### config.mk
export PLATFORM = asap7
export DESIGN_NAME = scroll_rate_ctrl
export DESIGN_NICKNAME = d
export VERILOG_FILES = /design/src/rtl/scroll_rate_ctrl.sv
export SDC_FILE = /design/constraint.sdc
export NUM_CORES = 1
export LEC_CHECK = 0
export ABC_CLOCK_PERIOD_IN_PS = 433
export BUFFER_PORTS_ARGS = -buffer_cell BUFx3_ASAP7_75t_R
export CAP_MARGIN = 20
export CORE_UTILIZATION = 40
export CORNER = TC
export CTS_BUF_LIST = BUFx8_ASAP7_75t_R
export DETAILED_ROUTE_END_ITERATION = 7
export MAX_ROUTING_LAYER = M5
export PLACE_DENSITY_LB_ADDON = 0.12
export SLEW_MARGIN = 0
export SYNTH_ARGS = -nofsm -noshare
export SYNTH_HDL_FRONTEND = slang
export SYNTH_SLANG_ARGS = --single-unit
### constraint.sdc
# times in ps, capacitances in fF
create_clock -name CLOCK_50 -period 433 [get_ports CLOCK_50]
set_input_delay 21.65 -clock CLOCK_50 [delete_from_list [all_inputs] [get_ports CLOCK_50]]
set_output_delay 21.65 -clock CLOCK_50 [all_outputs]
set_load 0.5 [all_outputs]
### src/rtl/scroll_rate_ctrl.sv
// Scroll rate stage: key sync/debounce, saturating 5-level speed FSM, and tick generator.
// Optional SCROLL_PAUSE_EN adds a pause input that freezes the rate counters.

module scroll_key_db #(
    parameter int DB_CYCLES = 1
) (
    input  logic clk,
    input  logic rst_n,
    input  logic key_n,
    output logic press
);
    localparam int DW = (DB_CYCLES > 1) ? $clog2(DB_CYCLES + 1) : 1;

    logic [1:0]    sync;
    logic          deb;
    logic [DW-1:0] cnt;

    always_ff @(posedge clk) begin
        if (!rst_n) begin
            sync  <= 2'b11;
            deb   <= 1'b1;
            cnt   <= '0;
            press <= 1'b0;
        end else begin
            sync  <= {sync[0], key_n};
            press <= 1'b0;
            if (sync[1] != deb) begin
                if (cnt == DW'(DB_CYCLES - 1)) begin
                    deb   <= sync[1];
                    cnt   <= '0;
                    // only the 1->0 edge of the debounced key is a press
                    press <= ~sync[1];
                end else begin
                    cnt <= cnt + 1'b1;
                end
            end else begin
                cnt <= '0;
            end
        end
    end
endmodule

module scroll_rate_ctrl #(
    parameter int BASE_DIV  = 6250000,
    parameter int DB_CYCLES = 1000000
) (
    input  logic       CLOCK_50,
    input  logic       Resetn,
    input  logic       key_up_n,
    input  logic       key_dn_n,
    input  logic       clear,
`ifdef SCROLL_PAUSE_EN
    input  logic       pause,
`endif
    output logic       tick,
    output logic [2:0] level
);
    localparam logic [2:0] L0 = 3'd0;
    localparam logic [2:0] L1 = 3'd1;
    localparam logic [2:0] L2 = 3'd2;
    localparam logic [2:0] L3 = 3'd3;
    localparam logic [2:0] L4 = 3'd4;
    localparam int PW = $clog2(BASE_DIV);

    logic [1:0]    key_n;
    logic [1:0]    press;
    logic          up_evt, dn_evt;
    logic          hold;
    logic          base;
    logic          run;
    logic [PW-1:0] pre;
    logic [3:0]    oct;
    logic [3:0]    mask;

`ifdef SCROLL_PAUSE_EN
    assign hold = pause;
`else
    assign hold = 1'b0;
`endif

    assign key_n = {key_dn_n, key_up_n};

    for (genvar i = 0; i < 2; i++) begin : g_key
        scroll_key_db #(.DB_CYCLES(DB_CYCLES)) u_db (
            .clk   (CLOCK_50),
            .rst_n (Resetn),
            .key_n (key_n[i]),
            .press (press[i])
        );
    end

    assign up_evt = press[0];
    assign dn_evt = press[1];

    always_ff @(posedge CLOCK_50) begin
        if (!Resetn || clear) begin
            level <= L2;
        end else if (up_evt && !dn_evt && level != L4) begin
            level <= level + 3'd1;
        end else if (dn_evt && !up_evt && level != L0) begin
            level <= level - 3'd1;
        end
    end

    // level n fires when the low n octave bits are all ones: every 2^n base pulses
    always_comb begin
        mask = 4'b0000;
        case (level)
            L1:      mask = 4'b0001;
            L2:      mask = 4'b0011;
            L3:      mask = 4'b0111;
            L4:      mask = 4'b1111;
            default: mask = 4'b0000;
        endcase
    end

    assign base = (pre == PW'(BASE_DIV - 1));
    assign run  = !clear && !hold;

    always_ff @(posedge CLOCK_50) begin
        if (!Resetn || clear) begin
            pre  <= '0;
            oct  <= '0;
            tick <= 1'b0;
        end else if (!run) begin
            tick <= 1'b0;
        end else begin
            tick <= base && ((oct & mask) == mask);
            if (base) begin
                pre <= '0;
                oct <= oct + 4'd1;
            end else begin
                pre <= pre + 1'b1;
            end
        end
    end
endmodule

# Word level (Yosys, flattened, before mapping)
# Cells that the tools add are included.
# Widths: inputs -> output; s select.
totals:
  regBits: 79
  latch_bits: 0
  n_memories: 0
  out_inout_bits: 4
  mem_bits_ro: 0
  ram_bits: 0
op_classes:
  n_mux: 4
  n_addsub: 6
  n_mul: 0
  n_shift: 0
  eq_ne: 11
  order_cmp: 0
  bitwise_logic: 7
  div: 0
  n_reduce_logical: 19
op_table:
  columns: ["op", "count"]
  rows:
  - ["$add 20x1->20 const B", 2]
  - ["$eq 20x20->1 const B", 2]
  - ["$add 23x1->23 const B", 1]
  - ["$eq 23x23->1 const B", 1]
  - ["$mux 23", 1]
  - ["$pmux 4 s4", 1]
  - ["$eq 3x2->1 const B", 2]
  - ["$mux 3", 2]
  - ["$not 1->1", 6]
  - ["$reduce_and 2->1", 3]
  - ["$reduce_and 3->1", 2]
  - ["$reduce_or 3->1", 2]
  - ["$logic_and 1x1->1", 5]
  - ["$add 4x1->4 const B", 1]
  - ["$and 4x4->4", 1]
  - ["$eq 4x4->1", 1]
  - ["$add 3x1->3 const B", 1]
  - ["$eq 3x1->1 const B", 1]
  - ["$eq 3x3->1 const B", 1]
  - ["$logic_not 1->1", 3]
  - ["$ne 3x3->1 const B", 1]
  - ["$reduce_bool 3->1", 1]
  - ["$sub 3x1->3 const B", 1]
  - ["$ne 1x1->1", 2]
  - ["3 further kinds", 3]

# Longest topological paths before layout
# Gate-level depths: netlist of run 1.
logic_depth:
  word_depth: 5
  ltp_mapped: 8

# Modules after synthesis
# Synthesis of run 1 repeated with hierarchy kept, for this count alone.
hier_totals:
  cells_unflattened: 429
  area_unflattened_um2: 58.160
modules_own_cells:
  columns: ["mod", "seq_area_each_um2", "area_each_um2", "n_inst", "cells_per_inst"]
  rows:
  - ["scroll_key_db", 6.998, 17.583, 2, 124]
  - ["scroll_rate_ctrl", 9.040, 22.993, 1, 181]

# Least setup slack after synthesis of run 1
# OpenSTA, ideal clock, no wires.
synth_path:
  path_kind: "register -> register"
  from: "register g_key[1].u_db.cnt[0]"
  to: "register g_key[1].u_db.cnt[19]"
  stages_incl_launch_ff: 8
  path_buffers: 2
  arrival_time_ps: 291.1
  slack_ps: 121.6
  setup_ps: 20.3
  cell_sequence: "DFFHQNx1 > OR5x1 > BUFx6f > OR3x1 > BUFx6f > OR5x1 > OAI21x1 > AND3x2"
synth_between:
  elab_chain_cells: 2
  word_cells_on_any_way: 3
  classes_between: "add/sub: 1; eq/ne: 1; reduce/logical: 1"
synth_lines:
  columns: ["element", "line", "text"]
  rows:
  - ["from (decl)", "16", "logic [DW-1:0] cnt;"]
  - ["from (signal assigned)", "34", "cnt <= cnt + 1'b1;"]
  - ["branches (longest 2 deep; another with $add 20x1->20)", null, null]
# Several ways; the timed one is not identified.
# A chain may end at the register's enable or synchronous reset.

# Final worst setup path of run 1
# Same ends and word-level chain as after synthesis.

==> flow_summary.json, run 1 <==
{
  "crit_fanout": 9,
  "min_path_type": "in2reg",
  "num-fill-cells": 628,
  "total_power_uw": 383,
  "syn_nets": 391,
  "setup_viol": 0,
  "numCtsBuffers": 9,
  "fmax_mhz": 3020,
  "period_minus_slack_ps": 331,
  "power.leakage_uw": 0.0507,
  "cts_tree": "done",
  "min_from": "Resetn",
  "p_clk_frac": 0.409,
  "status": "complete, no violations",
  "via_per_inst": 6.50,
  "finClkSkew_ps": 3.33,
  "ios": 9,
  "grt_first_pass_wirelength_um": 1280,
  "r2r_cells": 5,
  "numPlacedInstances": 464,
  "diodes": 0,
  "cts_buffer_depth": 2,
  "layout-drive-gt1-share": 0.239,
  "gp_congestion": 0.515,
  "syn_avg_cell_area_sq_um": 0.135,
  "holdPathEnd": "g_key[0].u_db.deb",
  "cp-end-kind": "flop",
  "cap_violations": 0,
  "p_seq_frac": 0.571,
  "worstMarginPinSlew_ps": 124,
  "track_usage": 0.0704,
  "synthCells": 386,
  "vdd_drop_max_mv": 1.74,
  "synth_warnings": 1,
  "postCtsSetupBuffers": 0,
  "slew_violations": 0,
  "power_frac_comb": 0.020,
  "synth_comb_area_leader": "simple AND/OR/NAND/NOR gates",
  "fp.dieW_um": 13.4,
  "cellPowerDensity_nw_per_um2": 6740,
  "r2r_slack_ps": 102,
  "synth_area_sq_um": 52.1,
  "die_h_um": 13.4,
  "clkTransAtPathRegs_ps": 16,
  "core.rowCount": 41,
  "post-route-period-util": 0.765,
  "synthAdderAreaFrac": 0,
  "grt.overflow.total": 0,
  "hpwl_um": 515,
  "via_count": 3174,
  "yosys.cell_types.count": 28,
  "fin_cells": 488,
  "synthSimpleGateAreaFrac": 0.377,
  "clk_latency_ps": 54,
  "initial_utilization": 0.415,
  "ys_ff_latch": 79,
  "ant_nets": 0,
  "clock_sinks": 79,
  "grt_max_degree": 20,
  "dieArea_sq_um": 180,
  "p_sw_uw": 80.2,
  "hold_depth": 3,
  "first_pass_iters": 3,
  "swShare": 0.209,
  "clock-root-buffer": "BUFx8",
  "wl_um": 735,
  "core_area_sq_um": 126,
  "ys_seq_area_frac": 0.442,
  "drt_iter0_drc": 83,
  "synth_compound_area_frac": 0.0786,
  "p_int_uw": 303,
  "relSlewSlack": 0.614,
  "syn2layout_area_growth_pct": 9.04,
  "drc_errors": 0,
  "final_util": 0.452,
  "critPathKind": "reg2reg",
  "grt_setup_unrepaired": "no",
  "final_common_cell": "DFFHQNx1",
  "cts_resized": 0,
  "htreeDepth": 3,
  "worstPathArrival_ps": 372,
  "critPathLaunchType": "flop",
  "grt_pass1_vias": 2982,
  "hold_violations": 0,
  "num-nets-final": 406,
  "reg2reg_from": "g_key[1].u_db.cnt[0]",
  "crit_required_ps": 473,
  "final_cell_mix": "79 x DFFHQNx1, 46 x AND3x1, 44 x NAND2x1",
  "port_buffers": 8,
  "fin_setup_tns_ps": 0,
  "wl_per_cell_um": 1.51,
  "synth_xor_area_frac": 0.0619,
  "r2r_end": "g_key[1].u_db.cnt[19]"
}
-- worst max path at each step --
stage	startpoint	to	cells past startpoint
finish	g_key[1].u_db.cnt[0]	g_key[1].u_db.cnt[19]	5
CTS	g_key[1].u_db.cnt[0]	g_key[1].u_db.cnt[19]	5
global route	g_key[1].u_db.cnt[0]	g_key[1].u_db.cnt[19]	5
floorplan	g_key[1].u_db.cnt[0]	g_key[1].u_db.cnt[19]	7
detailed placement	g_key[1].u_db.cnt[0]	g_key[1].u_db.cnt[19]	5
global placement	g_key[1].u_db.cnt[0]	g_key[1].u_db.cnt[19]	5
-- synth_stat cells --
cell | count | share of area
AND5x1 | 1 | 0.0022
OR2x4 | 2 | 0.0045
AND4x1 | 6 | 0.012
OA211x2 | 3 | 0.0067
INVx1 | 24 | 0.020
AND3x1 | 46 | 0.077
XNOR2x2 | 3 | 0.0092
DFFHQNx1 | 79 | 0.44
OR3x1 | 33 | 0.055
AO221x1 | 2 | 0.0056
AND2x2 | 21 | 0.035
NOR2x1 | 12 | 0.020
NAND2x1 | 44 | 0.074
AOI21x1 | 2 | 0.0045
OR5x1 | 10 | 0.022
AND3x2 | 3 | 0.0059
AO21x1 | 5 | 0.0084
BUFx3 | 2 | 0.0034
OA21x2 | 4 | 0.0078
XNOR2x1 | 1 | 0.0034
BUFx6f | 2 | 0.0056
BUFx2 | 8 | 0.011
OR4x1 | 22 | 0.043
AO22x1 | 1 | 0.0025
OR2x2 | 15 | 0.025
OAI21x1 | 18 | 0.040
XOR2x2 | 16 | 0.049
OAI22x1 | 1 | 0.0028
-- registers in the layout, summed over array words and instances (netlist names) --
register / count
oct: 4
level: 3
tick: 1
g_key.u_db.sync: 4
g_key.u_db.cnt: 40
pre: 23
g_key.u_db.deb: 2
g_key.u_db.press: 2
-- through the flow --
stage / cell area [sq um] / worst slack, ps / hold WS, ps
6_report: 56.8 / 102 / 9.89
5_1_grt: 56.8 / 91.0 / 10.9
4_1_cts: 56.8 / 102 / 8.73
3_5_place_dp: 54.1 / 99.5 / 39.8
3_3_place_gp: 54.1 / 103 / 39.8
2_1_floorplan: 52.1 / 122 / 23.0
-- per-layer routing --
metal  track usage  routed length, um
M4          0.0160                 36
M3          0.0962                331
M2           0.132                351
M5          0.0217                 16
M7               -                  0
M6               -                  0
-- kinds of logic after synthesis --
logic type	count (synthesis)
AO/OA/AOI/OAI	36
AND/OR/NAND/NOR	215
XOR/XNOR	20
buffers and inverters	36
flip-flops	79
-- critical path, stage by stage (launching register included) --
cell	delay, ps
DFFHQNx1	67
OR5x1	71
OR3x1	62
OR5x1	69
OAI21x1	17
AND3x2	29
-- power groups by stage --
stage          Clock [uW]  Combinational (uW)  Sequential [uW]
3_5_place_dp            0                6.65              226
4_1_cts               160                7.88              218
3_3_place_gp            0                6.70              226
6_report              157                7.78              218
5_1_grt               167                8.30              218
2_1_floorplan           0                5.35              225
-- timing repair --
item	4_1_cts	5_1_grt
endpoints found under the hold margin	7	0
hold buffers	8	0
setup endpoints to repair	0	0
-- area by class of cell --
type / instances / area (sq um) / area share
well taps: 82 / 2.39 / 0.0421
inverters: 24 / 1.05 / 0.0185
clock inverters: 6 / 0.335 / 0.00590
flip-flops and latches: 79 / 23.0 / 0.406
repair buffers: 16 / 1.28 / 0.0226
clock buffers: 10 / 1.75 / 0.0308
multi-input cells: 271 / 27.0 / 0.475
Power figures use the tool's default switching activity.
==> inputs of run 2 (changes only) <==
Settings changed: ABC_CLOCK_PERIOD_IN_PS 433 to 310.
Clock period 433 ps to 310 ps, I/O delays scaled along.
==> flow_summary.json, run 2 (synthesis gave the netlist of run 1 again) <==
{
  "post-route-period-util": 0.968,
  "grt_pass1_vias": 3101,
  "setup_viol": 0,
  "grt.overflow.total": 0,
  "clock_sinks": 79,
  "r2r_slack_ps": 10,
  "wl_per_cell_um": 1.49,
  "largest-register": "g_key.u_db.cnt",
  "crit_required_ps": 352,
  "diodes": 0,
  "fmax_mhz": 3330,
  "clock-root-buffer": "BUFx8",
  "clk_latency_ps": 54,
  "relSlewSlack": 0.758,
  "worstPathArrival_ps": 342,
  "worstMarginPinSlew_ps": 77.5,
  "cellPowerDensity_nw_per_um2": 9460,
  "final_util": 0.475,
  "final_common_cell": "DFFHQNx1",
  "power.leakage_uw": 0.0571,
  "hpwl_um": 540,
  "finClkSkew_ps": 3.03,
  "cap_violations": 0,
  "min_path_type": "in2reg",
  "total_power_uw": 564,
  "p_int_uw": 453,
  "htreeDepth": 3,
  "cts_buffer_depth": 2,
  "core.rowCount": 41,
  "largest_reg_flops": 40,
  "ios": 9,
  "die_h_um": 13.4,
  "holdPathEnd": "g_key[0].u_db.deb",
  "grt_setup_unrepaired": "no",
  "numCtsBuffers": 9,
  "p_seq_frac": 0.540,
  "slew_violations": 0,
  "drt_iter0_drc": 94,
  "dieArea_sq_um": 180,
  "setup_slack_ps": 9.90,
  "swShare": 0.197,
  "initial_utilization": 0.415,
  "r2r_end": "g_key[0].u_db.cnt[17]",
  "status": "complete, no violations",
  "fin_setup_tns_ps": 0,
  "fp.dieW_um": 13.4,
  "ant_nets": 0,
  "slowest_stage": "DFFHQNx1",
  "wl_um": 769,
  "period_minus_slack_ps": 300,
  "crit_fanout": 9,
  "hold_depth": 3,
  "hold_violations": 0,
  "num-fill-cells": 612,
  "vdd_drop_max_mv": 2.79,
  "syn2layout_area_growth_pct": 14.5,
  "num-nets-final": 434,
  "p_sw_uw": 111,
  "preCtsSetupSlack_ps": 3.08,
  "reg2reg_from": "g_key[0].u_db.cnt[0]",
  "r2r_cells": 5,
  "grt_first_pass_wirelength_um": 1320,
  "port_buffers": 8,
  "via_per_inst": 6.47,
  "min_from": "Resetn",
  "drc_errors": 0,
  "power_frac_comb": 0.022,
  "track_usage": 0.0739,
  "grt_max_degree": 20,
  "p_clk_frac": 0.438,
  "cts_tree": "done",
  "cp-end-kind": "flop",
  "critPathKind": "reg2reg",
  "reg_top3": "g_key.u_db.cnt x40, pre x23",
  "postCtsSetupBuffers": 0,
  "layout-drive-gt1-share": 0.295,
  "via_count": 3338,
  "gp_congestion": 0.533,
  "first_pass_iters": 3,
  "crit_chain": "OR5x1, OR4x2, OR4x1, XOR2x2, AND2x2",
  "critPathMaxStageDelay_ps": 67,
  "final_cell_mix": "79 x DFFHQNx1, 46 x AND3x1, 44 x NAND2x1",
  "core_area_sq_um": 126,
  "clkTransAtPathRegs_ps": 16,
  "critPathLaunchType": "flop"
}
==> run 2: changes by cell type in the layout (fill, tap and decap cells not counted) <==
| cell | previous run | this run |
|---|---|---|
| OR4x2 | 0 | 1 |
| BUFx8 | 10 | 13 |
| BUFx3 | 8 | 36 |
| OR4x1 | 22 | 21 |
| INVx3 | 1 | 0 |
| INVx1 | 26 | 24 |
==> run 2: power groups by stage <==
stage	Combinational, uW	Clock [uW]	Sequential [uW]
2_1_floorplan	7.46	0	315
3_3_place_gp	10.8	0	314
3_5_place_dp	10.8	0	314
4_1_cts	12.5	252	305
5_1_grt	13.2	263	304
6_report	12.4	247	305
==> run 2: final cells by class <==
class	count	area, sq um	area share
repair buffers	44	3.73	0.0626
well taps	82	2.39	0.0401
inverters	24	1.05	0.0176
flip-flops and latches	79	23.0	0.386
multi-input cells	271	27.0	0.452
clock inverters	3	0.175	0.00293
clock buffers	13	2.27	0.0381
==> run 2: timing repair <==
action	CTS	global route
endpoints found under the hold margin	9	0
setup endpoints to repair	0	1
hold buffers	8	0
gates resized for setup	0	1
==> run 2: worst max-delay path by stage <==
stage / start / cells past startpoint / end / slack, ps
final: g_key[0].u_db.cnt[0] / 5 / g_key[0].u_db.cnt[17] / 10
after global routing: pre[3] / 5 / pre[14] / 4
after CTS: g_key[0].u_db.cnt[0] / 5 / g_key[0].u_db.cnt[17] / 6
after detailed placement: g_key[0].u_db.cnt[0] / 5 / g_key[0].u_db.cnt[17] / 3
after global placement: g_key[0].u_db.cnt[0] / 5 / g_key[0].u_db.cnt[17] / 4
after floorplan: g_key[1].u_db.cnt[0] / 7 / g_key[1].u_db.cnt[19] / -0.7
==> run 2: metal layers <==
layer	track usage	wire [um]
M7	-	0
M6	-	0
M5	0.0279	21
M4	0.0176	36
M3	0.0991	351
M2	0.136	361
==> run 2: metrics by stage <==
stage	hold slack (ps)	cell area, sq um	std cells
finish	3.78	59.6	516
global route	2.13	59.6	516
CTS	1.80	59.6	516
detailed placement	34.0	56.6	492
global placement	33.9	56.6	492
floorplan	16.8	52.1	386
==> run 2: critical path, delay by kind of cell, from the launching register on <==
kind / cells / cell delay (ps)
xor gates and xnor gates: 1 / 38
DFF: 1 / 67
and+or+nand+nor: 4 / 182
==> inputs of run 3 (changes only) <==
Settings changed: CORE_UTILIZATION 40 to 64.
==> flow_summary.json, run 3 (synthesis gave the netlist of run 1 again) <==
{
  "fin_area_sq_um": 58.6,
  "p_seq_frac": 0.558,
  "clock_sinks": 79,
  "htreeDepth": 3,
  "cp_num_cells": 5,
  "numCtsBuffers": 9,
  "power.leakage_uw": 0.0559,
  "critPathKind": "reg2reg",
  "num-nets-final": 430,
  "hpwl_um": 530,
  "core_area_sq_um": 79.9,
  "grt_pass1_vias": 3208,
  "track_usage": 0.103,
  "layout-drive-gt1-share": 0.284,
  "largest_reg_flops": 40,
  "via_per_inst": 6.64,
  "total_power_uw": 545,
  "cap_violations": 0,
  "worstPathArrival_ps": 343,
  "period_minus_slack_ps": 301,
  "drt_iter0_drc": 86,
  "dieArea_sq_um": 121,
  "gp_congestion": 0.561,
  "cellPowerDensity_nw_per_um2": 9300,
  "cp-end-kind": "flop",
  "worst-path-buf-inv": 0,
  "initial_utilization": 0.652,
  "fp.dieW_um": 11.0,
  "ios": 9,
  "finClkSkew_ps": 4.33,
  "hold_depth": 3,
  "vdd_drop_max_mv": 2.91,
  "grt_max_degree": 20,
  "multi_input_area_sq_um": 27.0,
  "worstMarginPinSlew_ps": 78.6,
  "largest-register": "g_key.u_db.cnt",
  "clkTransAtPathRegs_ps": 15,
  "via_count": 3293,
  "diodes": 0,
  "ant_nets": 0,
  "syn2layout_area_growth_pct": 12.6,
  "final_util": 0.734,
  "critPathMaxStageDelay_ps": 64,
  "grt_setup_unrepaired": "no",
  "relSlewSlack": 0.754,
  "critPathLaunchType": "flop",
  "crit_fanout": 8,
  "clock-root-buffer": "BUFx8",
  "post_dp_cell_area_sq_um": 55.8,
  "hold_violations": 0,
  "cts_tree": "done",
  "clk_latency_ps": 54,
  "r2r_cells": 5,
  "reg_top3": "g_key.u_db.cnt x40, pre x23",
  "core.rowCount": 33,
  "p_int_uw": 434,
  "fmax_mhz": 3320,
  "status": "complete, no violations",
  "crit_required_ps": 351,
  "power_frac_comb": 0.023,
  "die_h_um": 11.0,
  "wl_per_cell_um": 1.47,
  "port_buffers": 8,
  "path_common_cell": "OR5x1",
  "wl_um": 730,
  "grt.overflow.total": 0,
  "swShare": 0.204,
  "min_path_type": "in2reg",
  "post-route-period-util": 0.971,
  "setup_viol": 0,
  "p_clk_frac": 0.418,
  "slowest_stage": "OR5x1",
  "crit_chain": "OR5x1, OR4x2, OR5x1, XOR2x2, AND2x2",
  "cts_buffer_depth": 2,
  "crit_family": "simple AND/OR/NAND/NOR gates",
  "final_cell_mix": "79 x DFFHQNx1, 46 x AND3x1, 44 x NAND2x1",
  "grt_first_pass_wirelength_um": 1300,
  "first_pass_iters": 4,
  "drc_errors": 0,
  "slew_violations": 0,
  "p_sw_uw": 111,
  "num-fill-cells": 417,
  "seqCellArea_sq_um": 23.0,
  "final_common_cell": "DFFHQNx1"
}
==> run 3: metrics by stage <==
stage,setup TNS [ps],instances,hold slack (ps),worst slack (ps)
floorplan,-1.07,386,16.8,-0.699
global placement,0,472,33.5,10.1
detailed placement,0,472,33.8,5.86
CTS,0,496,3.70,6.60
global route,0,496,5.56,0.880
finish,0,496,5.02,8.88
==> run 3: final cells by class <==
class                           instances  share of cell area
Multi-Input combinational cell        271               0.461
Sequential cell                        79               0.393
Timing Repair Buffer                   40              0.0577
Clock buffer                           11              0.0328
Tap cell                               66              0.0328
Inverter                               24              0.0179
Clock inverter                          5             0.00497
==> run 3: power by group through the flow <==
stage	sequential, uW	combinational, uW	clock (uW)
floorplan	315	7.46	0
detailed placement	314	10.9	0
global placement	314	10.7	0
CTS	305	12.7	230
finish	304	12.8	228
global route	304	13.5	239
==> run 3: per-layer routing <==
layer / track usage / wire [um] / vias to the layer above
M5: 0.0188 / 10 / 0
M3: 0.167 / 373 / 91
M2: 0.175 / 314 / 1770
M1: - / - / 1417
M7: - / 0 / -
M6: - / 0 / 0
M4: 0.0243 / 32 / 15
==> run 3: tightest hold or removal path, delay by kind of cell <==
kind                   cells  cell delay [ps]
buffers and inverters      2               41
AO/OA/AOI/OAI              1               11
==> run 3: final timing paths <==
kind | from | to | slack, ps
max | pre[3] | pre[14] | 9
min | Resetn | g_key[0].u_db.deb | 5
max reg2reg | pre[3] | pre[14] | 9
min reg2reg | g_key[0].u_db.sync[0] | g_key[0].u_db.sync[1] | 46
==> run 3: repair_timing <==
action | in CTS | in global routing
endpoints found under the hold margin | 9 | 0
setup endpoints to repair | 0 | 3
resized for setup | 0 | 2
hold buffers | 8 | 0
setup buffers | 0 | 0
